File: config.mk
export PLATFORM = asap7
export DESIGN_NAME = memory_control_ws
export DESIGN_NICKNAME = d
export VERILOG_FILES = /design/src/rtl/memory_control_ws.sv
export SDC_FILE = /design/constraint.sdc
export NUM_CORES = 1
export LEC_CHECK = 0
export BUFFER_PORTS_ARGS = -buffer_cell BUFx2_ASAP7_75t_R
export CAP_MARGIN = 20
export CORE_MARGIN = 1
export CORE_UTILIZATION = 29
export CORNER = BC
export CTS_CLUSTER_DIAMETER = 50
export DETAILED_ROUTE_END_ITERATION = 7
export PLACE_DENSITY = 0.43
export SYNTH_ARGS = -nofsm -noshare
export SYNTH_HDL_FRONTEND = slang
export SYNTH_SLANG_ARGS = --single-unit
File: constraint.sdc
# times in ps, capacitances in fF
create_clock -name i_CLK -period 470 [get_ports i_CLK]
set_input_delay 23.5 -clock i_CLK [delete_from_list [all_inputs] [get_ports i_CLK]]
set_output_delay 23.5 -clock i_CLK [all_outputs]
set_load 2 [all_outputs]
File: src/rtl/memory_control_ws.sv
// memory_control_ws: LC-3 MAR/MDR memory interface with wait-state ready FSM and keyboard/display MMIO.
module memory_control_ws #(
  parameter int DATA_W = 16,
  parameter int DEPTH = 64,
  parameter int WAIT_STATES = 2,
  parameter logic [DATA_W-1:0] KBSR_ADDR = 16'hFE00,
  parameter logic [DATA_W-1:0] KBDR_ADDR = 16'hFE02,
  parameter logic [DATA_W-1:0] DSR_ADDR = 16'hFE04,
  parameter logic [DATA_W-1:0] DDR_ADDR = 16'hFE06
) (
  input  logic              i_CLK,
  input  logic              i_RST_N,
  input  logic              i_LD_MDR,
  input  logic              i_LD_MAR,
  input  logic              i_RW,
  input  logic              i_MIO_EN,
  input  logic [DATA_W-1:0] i_Bus,
  output logic [DATA_W-1:0] o_Bus,
  output logic              o_Ready_Bit,
  input  logic              i_KB_Valid,
  input  logic [7:0]        i_KB_Data,
  input  logic              i_Disp_Busy,
  output logic              o_Disp_Valid,
  output logic [7:0]        o_Disp_Data
);
  localparam int AW = $clog2(DEPTH);
  typedef enum logic [1:0] {S_IDLE, S_WAIT, S_DONE} state_t;
  state_t state_q;
  logic [DATA_W-1:0] mar_q, mdr_q, rd_q, addr_q, wdata_q;
  logic [DATA_W-1:0] mem [DEPTH];
  logic [3:0] cnt_q;
  logic [7:0] kb_data_q;
  logic rw_q, kb_flag_q;
  logic req_ram, commit, c_rw, c_ram, kb_set, kb_clr;
  logic [DATA_W-1:0] c_addr, c_wdata, c_rdata;

  function automatic logic is_mmio(input logic [DATA_W-1:0] a);
    return a == KBSR_ADDR || a == KBDR_ADDR || a == DSR_ADDR || a == DDR_ADDR;
  endfunction

  assign o_Bus = mdr_q;
  assign req_ram = !is_mmio(mar_q) && mar_q < DATA_W'(DEPTH);
  // Zero-wait accesses commit on the request edge, so they use live MAR/MDR.
  assign commit = (state_q == S_IDLE && i_MIO_EN && (!req_ram || WAIT_STATES == 0)) ||
                  (state_q == S_WAIT && i_MIO_EN && cnt_q == 4'd1);
  assign c_addr = state_q == S_IDLE ? mar_q : addr_q;
  assign c_wdata = state_q == S_IDLE ? mdr_q : wdata_q;
  assign c_rw = state_q == S_IDLE ? i_RW : rw_q;
  assign c_ram = !is_mmio(c_addr) && c_addr < DATA_W'(DEPTH);
  assign c_rdata = c_addr == KBSR_ADDR ? {kb_flag_q, {(DATA_W-1){1'b0}}} :
                   c_addr == KBDR_ADDR ? {{(DATA_W-8){1'b0}}, kb_data_q} :
                   c_addr == DSR_ADDR  ? {~i_Disp_Busy & ~o_Disp_Valid, {(DATA_W-1){1'b0}}} :
                   c_ram ? mem[c_addr[AW-1:0]] : '0;
  assign kb_set = i_KB_Valid && !kb_flag_q;
  assign kb_clr = commit && !c_rw && c_addr == KBDR_ADDR;

  always_ff @(posedge i_CLK) begin
    if (!i_RST_N) begin
      state_q <= S_IDLE;
      mar_q <= '0;
      mdr_q <= '0;
      rd_q <= '0;
      addr_q <= '0;
      wdata_q <= '0;
      rw_q <= 1'b0;
      cnt_q <= '0;
      kb_flag_q <= 1'b0;
      kb_data_q <= '0;
      o_Ready_Bit <= 1'b0;
      o_Disp_Valid <= 1'b0;
      o_Disp_Data <= '0;
    end else begin
      if (i_LD_MAR) mar_q <= i_Bus;
      if (i_LD_MDR) mdr_q <= i_MIO_EN ? rd_q : i_Bus;
      case (state_q)
        S_IDLE: if (i_MIO_EN) begin
          addr_q <= mar_q;
          wdata_q <= mdr_q;
          rw_q <= i_RW;
          cnt_q <= 4'(WAIT_STATES);
          state_q <= req_ram && WAIT_STATES != 0 ? S_WAIT : S_DONE;
        end
        S_WAIT: begin
          cnt_q <= cnt_q == 4'd0 ? 4'd0 : cnt_q - 4'd1;
          state_q <= !i_MIO_EN ? S_IDLE : cnt_q == 4'd1 ? S_DONE : S_WAIT;
        end
        default: state_q <= S_IDLE;
      endcase
      o_Ready_Bit <= commit;
      if (commit && !c_rw) rd_q <= c_rdata;
      // A char arriving while the flag is set is lost even if KBDR is read this edge.
      kb_flag_q <= kb_set || (kb_flag_q && !kb_clr);
      if (kb_set) kb_data_q <= i_KB_Data;
      o_Disp_Valid <= state_q == S_DONE && rw_q && addr_q == DDR_ADDR;
      if (state_q == S_DONE && rw_q && addr_q == DDR_ADDR) o_Disp_Data <= wdata_q[7:0];
    end
  end

  always_ff @(posedge i_CLK)
    if (i_RST_N && commit && c_rw && c_ram) mem[c_addr[AW-1:0]] <= c_wdata;
endmodule

==> impl_metrics.json, run 1 <==
{
  "status": "finished, final reports clean",
  "post-route-min-period_ps": 445,
  "synth_top_area_share": 0.444,
  "drt_pass1_iterations": 4,
  "finalSetupTns_ps": 0,
  "die_y_um": 52.6,
  "totalWireLength_um": 25200,
  "clk_path_buf_depth": 3,
  "nets": 5267,
  "vias": 53000,
  "die_x_um": 52.6,
  "synthTopCellsByArea": "DFFHQNx1 44%, OA21x2 15%, NAND2x1 14%",
  "wl_per_cell_um": 4.32,
  "cp_max_fo": 49,
  "reg2reg_from": "state_q[0]",
  "synth_seq_cells": 1130,
  "crit_arrival_ps": 513,
  "critPathLaunchType": "flip-flop",
  "wl_m2_um": 11100,
  "cts_root_buffer": "BUFx16f",
  "worst_slew_pin_slew_ps": 264,
  "holdCritPathClass": "in2reg",
  "dominantRegCellSynth": "DFFHQNx1",
  "clock.fmax_ghz": 2.25,
  "route.m3.wl_um": 12000,
  "fin_ws_ps": 25.0,
  "post-route-period-util": 0.947,
  "antenna_left": 0,
  "yosysTopAreaCell": "DFFHQNx1",
  "cts.sinks": 1130,
  "htree_levels": 2,
  "core_area_um2": 2540,
  "ys_warn_count": 1,
  "place.gp.congestion": 0.582,
  "io_buffers": 57,
  "area_growth_pct": 5.48,
  "hold_viol_final": 0,
  "fin_worst_skew_ps": 11.3,
  "cts_tree": "done",
  "drtIter0Drc": 1005,
  "hold_end": "mar_q[13]",
  "synth.yosys.seq_area_share": 0.444,
  "dr.max_layer_used": "M5",
  "dp_hpwl_um": 15700,
  "fillers": 11200,
  "dieArea_um2": 2760,
  "syn_nets": 5367,
  "rows": 186,
  "reg2reg_depth": 11,
  "powerDensity_nw_per_um2": 11100,
  "slew_headroom": 0.174,
  "postCtsSetupBuffers": 0,
  "async_flop_share": 0,
  "grt_max_degree": 95,
  "numCtsBuffers": 61,
  "pin_count": 58,
  "min_path_cells": 7,
  "grt_pass1_vias": 42900,
  "initial_core_util": 0.292,
  "power_leakage_nw": 552,
  "crit_required_ps": 538,
  "rrSetupSlack_ps": 25,
  "vias_per_cell": 9.07,
  "grt_use_total": 0.105,
  "synthCells": 5335,
  "grt_overflow": 0,
  "synth_area_um2": 742,
  "r2r-end": "mem[39][11]",
  "yosysUniqueCellTypes": 46,
  "drive_gt1_frac": 0.445,
  "syn_avg_cell_area_um2": 0.139,
  "m4_length_um": 1820,
  "slew_viol_final": 0,
  "worstHoldStart": "i_Bus[13]",
  "setup_viol": 0,
  "place_ws_ps": 35.2,
  "n_antenna_cell": 0,
  "drc": 0,
  "clk_latency_ps": 82,
  "rsz0062_at_grt": "false",
  "grt_pass1_wl_um": 33700,
  "endpoint_kind": "flip-flop",
  "peakVddDrop_uv": 4690,
  "clk_pin_slew_ps": 14,
  "maxCapViolCount": 0,
  "worst-setup-path-type": "reg2reg"
}
cell usage after synthesis, types with 2 or more instances:
cell type  number
AOI211x1        6
NAND2x1      1193
AOI221x1        3
OA33x2         65
BUFx12f         3
AO22x2          3
OA31x2          5
NAND2x2        21
NAND3x1         3
OR2x2          21
AND2x4          8
OA21x2       1084
OR4x1          17
DFFHQNx1     1130
OAI21x1         3
AO221x1        18
AO21x1        164
OAI22x1        58
AND5x1          7
AO222x2         3
AO21x2          2
AND3x1         33
AO33x2          4
INVx1          90
OR3x1          86
BUFx4f         12
NOR2x2          2
AO31x2          6
OA211x2       179
BUFx6f         16
AND4x1         52
NOR2x1         26
AO32x1          8
BUFx3         105
OA22x2        118
OA222x2        81
AND2x2        266
AOI21x1        34
AOI22x1         3
AO211x2         3
OR5x1           2
BUFx2         388
routing by layer:
| layer | up-vias | GRT usage |
|---|---|---|
| M3 | 2644 | 0.211 |
| M4 | 196 | 0.0229 |
| M5 | 0 | 0.0109 |
| M7 | - | 0 |
| M6 | 0 | 0 |
| M2 | 31900 | 0.265 |
| M1 | 18300 | - |
power breakdown:
group          internal [W]  total, W  switching, W
clock network       0.00213   0.00352       0.00139
registers           0.00370   0.00375     0.0000503
logic              0.000553   0.00140      0.000843
total               0.00638   0.00866       0.00228
logic make-up after synthesis:
group,Yosys count,share of synthesized area
AOI/OAI and AO/OA,1851,0.284
buffers and inverters,615,0.0620
DFF,1130,0.444
and+or+nand+nor,1739,0.210
sequential cells by signal, indices dropped and copies added, names as in the netlist:
register and count:
addr_q 16, cnt_q 4, kb_data_q 8, kb_flag_q 1, mar_q 16, mem 1024
o_Bus 16, o_Disp_Data 8, o_Disp_Valid 1, o_Ready_Bit 1, rd_q 16, rw_q 1
state_q 2, wdata_q 16
cell type report:
type | count | area [µm²] | share of cell area
inverters | 91 | 3.99 | 0.00511
clock buffers | 98 | 33.4 | 0.0428
clock inverters | 12 | 1.28 | 0.00164
well taps | 560 | 16.3 | 0.0209
flip-flops and latches | 1130 | 330 | 0.421
repair buffers | 361 | 31.4 | 0.0401
multi-input cells | 3590 | 366 | 0.468
cell usage in the layout, fill, tap and decap left out, types with 33 or more instances in the layout:
| master | n |
|---|---|
| NAND2x1 | 1192 |
| DFFHQNx1 | 1129 |
| OA21x2 | 1084 |
| AND2x2 | 266 |
| BUFx2 | 207 |
| OA211x2 | 179 |
| AO21x1 | 164 |
| BUFx3 | 119 |
| OA22x2 | 118 |
| INVx1 | 90 |
| OR3x1 | 86 |
| OA222x2 | 81 |
| OA33x2 | 65 |
| BUFx24 | 64 |
| OAI22x1 | 58 |
| AND4x1 | 52 |
| BUFx6f | 39 |
| AOI21x1 | 34 |
| AND3x1 | 33 |
worst max-delay path by stage:
stage / from / endpoint / depth (start not counted)
final: state_q[0] / mem[39][11] / 11
after global routing: state_q[1] / rd_q[10] / 10
after CTS: state_q[0] / rd_q[10] / 8
after detailed placement: state_q[0] / rd_q[10] / 8
after global placement: state_q[0] / rd_q[10] / 9
after floorplan: state_q[0] / mem[61][5] / 12
metrics by stage:
stage	area, µm²	utilization	hold WS, ps	total power [W]	instances
2_1_floorplan	742	-	24.5	0.00488	5335
3_3_place_gp	737	0.291	41.1	0.00524	5587
3_5_place_dp	737	0.291	41.8	0.00524	5588
4_1_cts	782	0.308	3.28	0.00870	5842
5_1_grt	782	0.308	13.7	0.00884	5842
6_report	782	0.308	24.0	0.00866	5842
worst max-delay path, stage by stage (launching register included):
cell      delay, ps
DFFHQNx2         61
BUFx6f           25
AND2x4           31
BUFx6f           29
OR3x1            42
AND2x2           30
NOR2x1           18
AND2x4           28
NAND2x1          39
BUFx6f           31
NAND2x1          15
OA21x2           17
repair_timing:
item | CTS | global route
hold buffers | 144 | 0
endpoints found under the setup margin | 0 | 1
resized for setup | 0 | 1
endpoints found under the hold margin | 64 | 0
(Power assumes the default switching activity.)
==> inputs of run 2 (changes only) <==
- CELL_PAD_IN_SITES_DETAIL_PLACEMENT: default -> 1
- CELL_PAD_IN_SITES_GLOBAL_PLACEMENT: default -> 2
- PLACE_DENSITY: 0.43 -> default
- PLACE_DENSITY_LB_ADDON: default -> 0.1
==> run 2 against run 1 <==
  * Largest cell class unchanged
  * Critical path type unchanged
  * Maximum frequency up 2.1%
  * Design area up 0.72%
  * Non-clock buffer count rose by 22
  * Utilization increased by 0.22 points
  * Critical path depth unchanged
==> impl_metrics.json, run 2 (synthesized netlist as in run 1, its figures left out) <==
{
  "die_x_um": 52.6,
  "clk_latency_ps": 82,
  "cts_root_buffer": "BUFx16f",
  "clk_path_buf_depth": 3,
  "drtIter0Drc": 1019,
  "fillers": 12800,
  "totalWireLength_um": 26800,
  "vias_per_cell": 8.99,
  "antenna_left": 0,
  "maxCapViolCount": 0,
  "clk_pin_slew_ps": 14,
  "path_cells": "BUFx3 > AND2x4 > OAI21x1 > BUFx6f > OR2x2 > BUFx6f > OA222x2 > AOI21x1 > OR4x1 > OR5x1 > AO22x2",
  "grt_overflow": 0,
  "final_common_cell": "NAND2x1",
  "multiInputGateArea_um2": 366,
  "post-route-period-util": 0.928,
  "wl_m2_um": 12200,
  "critPathLaunchType": "flip-flop",
  "cts_tree": "done",
  "postCtsSetupBuffers": 0,
  "power_leakage_nw": 559,
  "htree_levels": 3,
  "grt_pass1_vias": 44500,
  "crit_family": "simple AND/OR/NAND/NOR gates",
  "rows": 186,
  "clock.fmax_ghz": 2.29,
  "area_growth_pct": 6.24,
  "wl_per_cell_um": 4.55,
  "core_area_um2": 2540,
  "place.gp.congestion": 0.578,
  "die_y_um": 52.6,
  "setup_viol": 0,
  "cp_max_fo": 48,
  "seq_area_um2": 330,
  "numCtsBuffers": 68,
  "n_antenna_cell": 0,
  "status": "finished, final reports clean",
  "slew_viol_final": 0,
  "drc": 0,
  "p_total_w": 0.00897,
  "route.m3.wl_um": 12600,
  "rrSetupSlack_ps": 34,
  "post-route-min-period_ps": 436,
  "m4_length_um": 1690,
  "path_common_cell": "BUFx6f",
  "finalSetupTns_ps": 0,
  "peakVddDrop_uv": 3710,
  "crit_buf_inv": 3,
  "rsz0062_at_grt": "false",
  "grt_max_degree": 72,
  "drt_pass1_iterations": 6,
  "powerDensity_nw_per_um2": 11400,
  "dieArea_um2": 2760,
  "pin_count": 58,
  "io_buffers": 57,
  "fin_worst_skew_ps": 11.0,
  "drive_gt1_frac": 0.448,
  "grt_use_total": 0.112,
  "slew_headroom": 0.248,
  "crit_arrival_ps": 512,
  "cpMaxStageDelayCell": "OR2x2",
  "critPathMaxStageDelay_ps": 46,
  "grt_pass1_wl_um": 35700,
  "crit_required_ps": 546,
  "worst-setup-path-type": "reg2reg",
  "holdCritPathClass": "in2reg",
  "endpoint_kind": "flip-flop",
  "dp_hpwl_um": 16900,
  "worst_slew_pin_slew_ps": 241,
  "hold_viol_final": 0,
  "post_cts_resized": 0,
  "initial_core_util": 0.292,
  "largest_reg_flops": 1024,
  "cts.sinks": 1130,
  "final_cell_mix": "1,192 x NAND2x1, 1,130 x DFFHQNx1, 1,084 x OA21x2",
  "nets": 5296,
  "vias": 52800
}
[run 2: changes by cell type in the layout (fill, tap and decap cells not counted), sizes merged]
cell / previous run / this run
BUF: 459 / 494
CKINVDC: 1 / 2
[run 2: worst paths after layout]
| check | start | end | cells past startpoint |
|---|---|---|---|
| worst max register to register | state_q[0] | rd_q[0] | 11 |
| worst min register to register | mem[58][2] | mem[58][2] | 2 |
| worst max-delay path | state_q[0] | rd_q[0] | 11 |
| worst min-delay path | i_RW | rw_q | 6 |
[run 2: power by group]
part	leakage (nW)	total, W	switching, W	internal [W]
combinational	375	0.00142	0.000867	0.000557
sequential	145	0.00375	0.0000498	0.00370
clock	38.6	0.00379	0.00147	0.00232
[run 2: area by class of cell]
cell class,count,share of cell area
inverters,91,0.00507
clock buffers,111,0.0467
clock inverters,13,0.00237
flip-flops and latches,1130,0.418
repair buffers,383,0.0421
well taps,560,0.0207
multi-input cells,3590,0.465
[run 2: metrics by stage]
| stage | instance area (µm²) | hold slack (ps) | worst slack, ps | instances | utilization |
|---|---|---|---|---|---|
| detailed placement | 739 | 44.1 | 49.8 | 5615 | 0.291 |
| finish | 788 | 20.4 | 34.0 | 5878 | 0.311 |
| global placement | 739 | 44.1 | 46.4 | 5613 | 0.291 |
| global route | 788 | 13.1 | 26.7 | 5878 | 0.311 |
| floorplan | 742 | 24.5 | 186 | 5335 | - |
| CTS | 788 | 1.78 | 47.4 | 5878 | 0.311 |
[run 2: timing repair]
action | in CTS | in global routing
endpoints found under the hold margin | 63 | 0
hold buffers | 139 | 0
setup endpoints to repair | 0 | 0
[run 2: routing by layer]
layer | vias up | track usage
M5 | 2 | 0.0122
M3 | 2172 | 0.223
M2 | 32200 | 0.283
M7 | - | 0
M6 | 0 | 0
M4 | 166 | 0.0257
M1 | 18300 | -
[run 2: worst min-delay path, stage by stage]
cell and delay (ps):
BUFx2 10, BUFx2 12, BUFx2 15, BUFx2 15
OA211x2 21, BUFx2 13
==> inputs of run 3 (changes only) <==
- ABC_AREA: default -> 1
- CORE_UTILIZATION: 29 -> 46
==> run 3 against run 2 <==
  * The run now ends with max-slew violations unresolved
  * Global-route usage increased by 2.5 points
  * Synthesized area grew 40%
  * First-iteration DRC count shrank 11%
  * Clock-buffer cell count grew 1
  * Total power is 3.4% lower
==> impl_metrics.json, run 3 <==
{
  "status": "complete, but fails checks",
  "violations": "max-slew violations",
  "area_growth_pct": 3.60,
  "drt_pass1_iterations": 7,
  "internal_power_w": 0.00614,
  "crit_required_ps": 533,
  "io_buffers": 57,
  "dp_hpwl_um": 18200,
  "clock.fmax_ghz": 2.18,
  "yosysUniqueCellTypes": 36,
  "peakVddDrop_uv": 4810,
  "powerDensity_nw_per_um2": 8040,
  "synth_top_area_share": 0.317,
  "p_total_w": 0.00866,
  "syn_avg_cell_area_um2": 0.122,
  "netlist_top_cells_count": "2,624 x NAND2x1, 1,150 x INVx1, 1,130 x DFFHQNx1",
  "seq_power_share": 0.424,
  "path_common_cell": "NAND2x2",
  "ys_warn_count": 1,
  "yosys.area_share.simple": 0.442,
  "drive_gt1_frac": 0.131,
  "worst_slew_pin_slew_ps": 327,
  "largest_reg_flops": 1024,
  "final_cell_mix": "2,619 x NAND2x1, 1,144 x INVx1, 1,130 x DFFHQNx1",
  "clk_path_buf_depth": 3,
  "dieArea_um2": 2450,
  "yosysMostFrequentCell": "NAND2x1",
  "slew_viol_final": 13,
  "p_switching_w": 0.00252,
  "synth.yosys.seq_area_share": 0.317,
  "initial_core_util": 0.463,
  "final_cells": 8920,
  "place_ws_ps": 27.0,
  "rsz0062_at_grt": "false",
  "antenna_left": 0,
  "cts_tree": "done",
  "critPathLaunchType": "flip-flop",
  "setup_viol": 0,
  "rows": 175,
  "htree_levels": 3,
  "clockPowerShare": 0.423,
  "cts.sinks": 1130,
  "dominantRegCellSynth": "DFFHQNx1",
  "comb_power_share": 0.152,
  "synth_compound_area_frac": 0.133,
  "async_flop_share": 0,
  "wl_per_cell_um": 3.18,
  "synthCells": 8489,
  "drc": 0,
  "dp_cells": 8621,
  "path_cells": "NAND2x2 > BUFx6f > NOR2x1 > AO21x1 > BUFx6f > NAND2x2 > INVx4 > NAND2x2 > NAND2x1 > NAND2x1",
  "grt_max_degree": 84,
  "grt_pass1_vias": 63000,
  "grt_pass1_wl_um": 40600,
  "clk_pin_slew_ps": 14,
  "numCtsBuffers": 68,
  "place.gp.congestion": 0.585,
  "synth_seq_cells": 1130,
  "synth_area_um2": 1040,
  "critPathMaxStageDelay_ps": 72,
  "syn_nets": 8521,
  "slew_headroom": -0.0213,
  "nets": 8465,
  "die_x_um": 49.5,
  "hold_viol_final": 0,
  "n_antenna_cell": 0,
  "clk_latency_ps": 81,
  "cpMaxStageDelayCell": "NAND2x2",
  "synthTopCellsByArea": "DFFHQNx1 32%, NAND2x1 22%, NAND3x1 16%",
  "post-route-period-util": 0.978,
  "crit_family": "simple AND/OR/NAND/NOR gates",
  "post-route-min-period_ps": 459,
  "swShare": 0.291,
  "cp_max_fo": 43,
  "fin_worst_skew_ps": 12.3,
  "power_leakage_nw": 692,
  "finalSetupTns_ps": 0,
  "crit_arrival_ps": 522,
  "core_area_um2": 2240,
  "synth-xor-area-share": 0,
  "die_y_um": 49.5,
  "final_common_cell": "NAND2x1",
  "totalWireLength_um": 28400,
  "maxCapViolCount": 0,
  "pin_count": 58,
  "worst-setup-path-type": "reg2reg",
  "crit_buf_inv": 3,
  "drtIter0Drc": 908,
  "endpoint_kind": "flip-flop",
  "vias_per_cell": 7.74,
  "synth_fa_ha_area_frac": 0,
  "grt_use_total": 0.137,
  "fin_ws_ps": 10.6,
  "vias": 69000,
  "holdCritPathClass": "in2reg",
  "cts_root_buffer": "BUFx16f",
  "synth_comb_area_leader": "simple AND/OR/NAND/NOR gates",
  "yosysTopAreaCell": "DFFHQNx1",
  "grt_overflow": 0
}
==> run 3: cell types whose count changed in the layout (fill, tap and decap cells not counted), moves of 86 or more <==
cell	before	now
OR3x1	86	0
OA21x2	1084	299
AND2x2	266	16
OA211x2	179	30
AO21x1	164	51
NAND2x1	1192	2619
INVx1	90	1144
NOR2x1	26	525
NAND3x1	2	1038
OA22x2	118	0
AOI21x1	34	535
OAI21x1	3	296
==> run 3: cell families after synthesis <==
group,Yosys count
AO/OA/AOI/OAI,1235
buffers and inverters,1813
flip-flops,1130
AND/OR/NAND/NOR,4311
==> run 3: worst register-to-register path, delay by kind of cell (launching register included) <==
| family | cells | stage delay [ps] |
|---|---|---|
| compound gates | 1 | 28 |
| flops | 1 | 44 |
| buf+inv | 3 | 148 |
| simple gates | 6 | 223 |
==> run 3: path summary, 6_finish.rpt <==
kind,from,slack [ps],end,depth (start not counted)
worst max-delay path,state_q[1],11,mem[32][3],10
worst min-delay path,i_LD_MAR,20,mar_q[2],6
worst max register to register,state_q[1],11,mem[32][3],10
worst min register to register,addr_q[7],40,addr_q[7],1
==> run 3: what timing repair did <==
action                     in CTS  in global routing
hold endpoints to repair       64                  0
gates resized for setup         0                  1
setup endpoints to repair       0                 28
setup buffers                   0                  6
hold buffers                  173                  0
==> run 3: power by group through the flow <==
| stage | clock network, W | logic [W] | registers (W) |
|---|---|---|---|
| floorplan | 0 | 0.00107 | 0.00379 |
| global placement | 0 | 0.00128 | 0.00380 |
| detailed placement | 0 | 0.00128 | 0.00380 |
| CTS | 0.00369 | 0.00131 | 0.00368 |
| global route | 0.00379 | 0.00136 | 0.00367 |
| finish | 0.00366 | 0.00132 | 0.00367 |
==> run 3: cell type report <==
class | instances | area (µm²)
multi-input cells | 5546 | 598
fillers | 14800 | 1170
clock inverters | 7 | 0.714
well taps | 438 | 12.8
inverters | 1158 | 51.1
flip-flops and latches | 1130 | 330
repair buffers | 529 | 47.9
clock buffers | 112 | 35.8
==> run 3: routing by layer <==
layer,routed length [µm],share of wire,GRT usage,vias up
M1,-,-,-,26000
M2,11800,0.42,0.330,40300
M3,14500,0.51,0.295,2457
M4,1640,0.058,0.0184,246
M5,478,0.017,0.0185,0
M6,0,0,0,0
M7,0,0,0,-
==> run 3: metrics by stage <==
step	instance area [µm²]	util	hold slack (ps)
after floorplan	1040	-	25.1
after global placement	1030	0.457	39.0
after detailed placement	1030	0.457	39.4
after CTS	1070	0.479	0.242
after global routing	1080	0.480	13.5
final	1080	0.480	20.1
